<file path="src/rtl/semeion_pkg.sv">
// Shared types and constants for the Semeion classifier datapath.
package semeion_pkg;

    localparam int unsigned SIZE        = 41;
    localparam int unsigned ACT_W       = 2 * SIZE;
    localparam int unsigned NUM_CLASSES = 10;
    localparam int unsigned IDX_W       = 4;

    typedef enum logic {
        IDLE = 1'b0,
        SCAN = 1'b1
    } state_e;

    typedef logic [ACT_W-1:0] act_t;

endpackage

</file>
<file path="src/rtl/signed_gt.sv">
// Combinational two's-complement strictly-greater comparator: gt_o = (a_i > b_i).
module signed_gt #(
    parameter int unsigned W = semeion_pkg::ACT_W
) (
    input  logic [W-1:0] a_i,
    input  logic [W-1:0] b_i,
    output logic         gt_o
);

    assign gt_o = $signed(a_i) > $signed(b_i);

endmodule

</file>
<file path="src/rtl/layer_2_argmax.sv">
// Captures the ten layer-2 activations and scans them one signed compare per
// cycle, reporting the lowest-index maximum with a one-cycle done pulse.
module layer_2_argmax #(
    parameter int unsigned SIZE        = semeion_pkg::SIZE,
    parameter int unsigned NUM_CLASSES = semeion_pkg::NUM_CLASSES
) (
    input  logic                clk,
    input  logic                reset,
    input  logic                load,
    input  logic [2*SIZE-1:0]   layer_2_act_1,
    input  logic [2*SIZE-1:0]   layer_2_act_2,
    input  logic [2*SIZE-1:0]   layer_2_act_3,
    input  logic [2*SIZE-1:0]   layer_2_act_4,
    input  logic [2*SIZE-1:0]   layer_2_act_5,
    input  logic [2*SIZE-1:0]   layer_2_act_6,
    input  logic [2*SIZE-1:0]   layer_2_act_7,
    input  logic [2*SIZE-1:0]   layer_2_act_8,
    input  logic [2*SIZE-1:0]   layer_2_act_9,
    input  logic [2*SIZE-1:0]   layer_2_act_10,
    output logic [3:0]          class_index,
    output logic [2*SIZE-1:0]   max_value,
    output logic                done,
    output logic                busy,
    output logic                overrun
);

    import semeion_pkg::*;

    localparam int unsigned AW = 2 * SIZE;
    localparam logic [IDX_W-1:0] LAST = IDX_W'(NUM_CLASSES - 1);

    typedef logic [AW-1:0] word_t;

    word_t             acts [NUM_CLASSES];
    word_t             bank_q [NUM_CLASSES];
    state_e            state_q, state_d;
    logic [IDX_W-1:0]  ptr_q, ptr_d;
    word_t             best_val_q, best_val_d;
    logic [IDX_W-1:0]  best_idx_q, best_idx_d;
    logic [IDX_W-1:0]  cls_q, cls_d;
    word_t             max_q, max_d;
    logic              done_q, done_d;
    logic              busy_q, busy_d;
    logic              overrun_q, overrun_d;
    logic              capture;
    word_t             cand;
    logic              gt;

    always_comb begin
        acts[0] = layer_2_act_1;
        acts[1] = layer_2_act_2;
        acts[2] = layer_2_act_3;
        acts[3] = layer_2_act_4;
        acts[4] = layer_2_act_5;
        acts[5] = layer_2_act_6;
        acts[6] = layer_2_act_7;
        acts[7] = layer_2_act_8;
        acts[8] = layer_2_act_9;
        acts[9] = layer_2_act_10;
    end

    assign cand = bank_q[ptr_q];

    signed_gt #(.W(AW)) u_gt (
        .a_i  (cand),
        .b_i  (best_val_q),
        .gt_o (gt)
    );

    always_comb begin
        state_d    = state_q;
        ptr_d      = ptr_q;
        best_val_d = best_val_q;
        best_idx_d = best_idx_q;
        cls_d      = cls_q;
        max_d      = max_q;
        done_d     = 1'b0;
        busy_d     = busy_q;
        overrun_d  = overrun_q;
        capture    = 1'b0;
        case (state_q)
            IDLE: begin
                if (load) begin
                    capture    = 1'b1;
                    best_val_d = acts[0];
                    best_idx_d = '0;
                    ptr_d      = IDX_W'(1);
                    busy_d     = 1'b1;
                    state_d    = SCAN;
                end
            end
            SCAN: begin
                if (load) overrun_d = 1'b1;
                if (gt) begin
                    best_val_d = cand;
                    best_idx_d = ptr_q;
                end
                ptr_d = ptr_q + IDX_W'(1);
                // Final compare result is forwarded straight into the output registers.
                if (ptr_q == LAST) begin
                    cls_d   = best_idx_d;
                    max_d   = best_val_d;
                    done_d  = 1'b1;
                    busy_d  = 1'b0;
                    ptr_d   = '0;
                    state_d = IDLE;
                end
            end
            default: state_d = IDLE;
        endcase
    end

    always_ff @(posedge clk or posedge reset) begin
        if (reset) begin
            state_q    <= IDLE;
            ptr_q      <= '0;
            best_val_q <= '0;
            best_idx_q <= '0;
            cls_q      <= '0;
            max_q      <= '0;
            done_q     <= 1'b0;
            busy_q     <= 1'b0;
            overrun_q  <= 1'b0;
        end else begin
            state_q    <= state_d;
            ptr_q      <= ptr_d;
            best_val_q <= best_val_d;
            best_idx_q <= best_idx_d;
            cls_q      <= cls_d;
            max_q      <= max_d;
            done_q     <= done_d;
            busy_q     <= busy_d;
            overrun_q  <= overrun_d;
        end
    end

    always_ff @(posedge clk or posedge reset) begin
        if (reset) begin
            for (int unsigned i = 0; i < NUM_CLASSES; i++) bank_q[i] <= '0;
        end else if (capture) begin
            for (int unsigned i = 0; i < NUM_CLASSES; i++) bank_q[i] <= acts[i];
        end
    end

    assign class_index = cls_q;
    assign max_value   = max_q;
    assign done        = done_q;
    assign busy        = busy_q;
    assign overrun     = overrun_q;

endmodule

</file>
<file path="config.mk">
export PLATFORM = ihp-sg13g2
export DESIGN_NAME = layer_2_argmax
export DESIGN_NICKNAME = d
export VERILOG_FILES = /design/src/rtl/semeion_pkg.sv /design/src/rtl/signed_gt.sv /design/src/rtl/layer_2_argmax.sv
export SDC_FILE = /design/constraint.sdc
export NUM_CORES = 2
export LEC_CHECK = 0
export CAP_MARGIN = 10
export CORE_MARGIN = 20
export CORE_UTILIZATION = 58
export CTS_BUF_LIST = sg13g2_buf_4 sg13g2_buf_8
export CTS_CLUSTER_DIAMETER = 150
export DETAILED_ROUTE_END_ITERATION = 8
export DONT_BUFFER_PORTS = 1
export PLACE_DENSITY = 0.83
export SYNTH_ARGS = -nofsm -noshare
export SYNTH_HDL_FRONTEND = slang
export SYNTH_HIERARCHICAL = 1
export SYNTH_SLANG_ARGS = --single-unit
</file>
<file path="constraint.sdc">
create_clock -name clk -period 19 [get_ports clk]
set_input_delay 0.95 -clock clk [delete_from_list [all_inputs] [get_ports clk]]
set_output_delay 0.95 -clock clk [all_outputs]
set_load 0.05 [all_outputs]
</file>
==> flow_summary_export.csv <==
group,metric,value,unit
floorplan,core,156000,µm²
sta,slew_violations,0,
setup_path,r2r_slack,12090,ps
cts,clkSlewWorstSetupHoldPaths,40,ps
placed_design,finalWeightedCongestion,0.626,
cts,ctsResizeCount,0,
cts,cts_setup_buffers,0,
setup_path,path_max_fanout,8,
cts,cts_buffers,175,
setup_path,cp.arrival,7210,ps
global_routing,grt_max_degree,35,
global_routing,grt_overflow,0,
cts,h-tree-depth,5,
synth,synth_nets,4943,
synth,synth_comb_area_leader,"multiplexers",
synth,yosysTopAreaCellShare,0.537,
setup_path,crit_path_start_kind,"register",
global_routing,grt_pass1_wl,302000,µm
routing,dr.pass1.iters,5,
finish,mostFrequentLayoutCell,"mux2_1",
placed_design,placedCellCount,4375,
synth,ys_seq_area_frac,0.537,
synth,synth.distinct_cells,39,
routing,viasPerCell,7.57,
synth,synth_warnings,4,
routing,ant_nets,0,
cts,cts_tree,"done",
floorplan,tapCellCount,0,
sta,rsz0062_at_grt,"no",
global_routing,antenna_found_initial,2,
run,maxCapViolations,0,
routing,drc,0,
global_routing,grt_pass1_vias,34830,
min_path,min_path_cells,2,
cts,ctsHoldBuffers,0,
finish,utilization,0.604,
synth,synth_area,91300,µm²
synth,synth-compound-area-share,0.0680,
setup_path,setup.worst_path.start,"ptr_q[0]",
floorplan,fp-row-count,104,
routing,routed_wl,218000,µm
synth,synth_cells,4120,
sta,fin_skew,20.9,ps
synth,synthTopCellsByArea,"dfrbpq_1, mux2_1, buf_8",
cts,clock_path_buffers,4,
synth,synthMuxAreaShare,0.222,
setup_path,reg2reg_from,"ptr_q[0]",
floorplan,initial_utilization,0.586,
finish,layout_common_cells,"mux2_1, dfrbpq_1, buf_1",
synth,synth_seq_cells,1000,
setup_path,cpPeakStageDelay,740,ps
sta,hold_viol_final,0,
finish,layout-drive-gt1-share,0.0591,
routing,vias,34497,
sta,finalSetupViolCount,0,
run_status,violations,"fanout limit",
routing,avgRoutedWirePerCell,47.8,µm
min_path,min_path_type,"register to register",
floorplan,pin_count,912,
sta,slew_headroom,0.641,
min_path,min_to,"best_idx_q[1]",
min_path,holdCritStartpoint,"best_idx_q[1]",
setup_path,r2r-end,"best_val_q[18]",
setup_path,worstSetupPathType,"register to register",
setup_path,end_kind,"register",
setup_path,crit_top_cell,"buf_1",
finish,stdcell_area,94100,µm²
setup_path,crit_slowest_cell,"a221oi_1",
sta,fin_crit_sh,0.364,
cts,root_buffer,"buf_8",
placed_design,placed_cell_area,89900,µm²
setup_path,crit_required,19310,ps
sta,fin_setup_tns,0,ps
floorplan,die-area,191000,µm²
cts,clock_sinks,1000,
sta,fmax,145,MHz
finish,areaGrowthSynthToFinish,3.03,%
finish,finalNonFillerCells,4557,
synth,synthSimpleGateAreaFrac,0.0976,
global_routing,grt_usage,0.142,
sta,drv_fanout,1,
placed_design,hpwl,178000,µm
finish,fin_nets,5375,
cts,clock_latency,450,ps
synth,synthFlopType,"dfrbpq_1",
floorplan,die_w,437,µm
placed_design,place.port_buffers,0,
synth,synth_xor_area_frac,0.00747,
routing,first_iter_violations,2379,
setup_path,r2r_cells,30,
sta,min_period,6910,ps
floorplan,die_y,437,µm
run_status,status,"complete, but fails checks",
synth,yosysTopAreaCell,"dfrbpq_1",
synth,synth_area_per_cell,22.2,µm²
sta,tightest_slew,900,ps
==> synthesized netlist by cell type, types with 2 or more instances <==
cell	instances
a21oi_1	176
a21oi_2	27
a22oi_1	63
nor2_2	22
a21o_1	3
buf_16	15
mux2_1	1008
inv_1	132
buf_8	131
nand3_1	7
or2_1	2
nor4_2	33
nand2_1	73
and2_1	36
xnor2_1	18
a221oi_1	129
buf_2	42
nor2b_1	186
buf_4	71
nand2b_1	140
mux4_1	52
nor2_1	356
nand2_2	2
dfrbpq_1	1000
or3_1	2
nor3_1	72
nor3_2	3
buf_1	46
xor2_1	29
o21ai_1	179
nand3b_1	8
nor4_1	34
nand4_1	16
and3_1	2
==> through the flow <==
| step | hold WS (ps) | worst slack [ps] |
|---|---|---|
| 2_1_floorplan | 276 | 1100 |
| 3_3_place_gp | 290 | 12280 |
| 3_5_place_dp | 294 | 12100 |
| 4_1_cts | 304 | 12080 |
| 5_1_grt | 321 | 11550 |
| 6_report | 304 | 12090 |
==> metal layers <==
metal	up-vias	GRT usage	routed length [µm]
Metal3	1134	0.231	99700
Metal5	-	0	110
Metal4	15	0.00734	9360
Metal1	16361	-	-
Metal2	16987	0.339	109000
==> state kept, by name, summed over array words and instances, names as in the netlist <==
name,flops
overrun,1
best_idx_q,4
max_value,82
class_index,4
bank_q,820
best_val_q,82
state_q,1
ptr_q,4
busy,1
done,1
==> worst max-delay path by stage <==
stage	to	slack, ps	cells past startpoint
2_1_floorplan	bank_q[0]	1100	1
3_3_place_gp	best_val_q[20]	12280	30
3_5_place_dp	best_val_q[18]	12100	30
4_1_cts	best_val_q[18]	12080	30
5_1_grt	best_val_q[19]	11550	30
6_report	best_val_q[18]	12090	30
==> final cells by class <==
type	count	area, µm²
fillers	7286	61800
flip-flops and latches	1000	49000
multi-input cells	2682	36100
clock buffers	177	4170
repair buffers	560	4060
inverters	133	729
clock inverters	2	25.4
diodes	3	16.3
==> critical path: cells and delay by family, from the launching register on <==
family                 cells  cell delay, ps
DFF                        1             250
muxes                      1             220
buffers and inverters     14            3080
AOI/OAI and AO/OA          5            1140
and+or+nand+nor           10            2070
==> kinds of logic (layout without fill, tap and decap cells) <==
logic type,after synthesis,after routing
xor+xnor,47,47
other cells,0,3
simple gates,998,998
buf+inv,438,872
mux,1060,1060
flops,1000,1000
compound gates,577,577
Power is not shown: default switching activity piles up to over one toggle a cycle in this logic, so the estimate is an artifact.
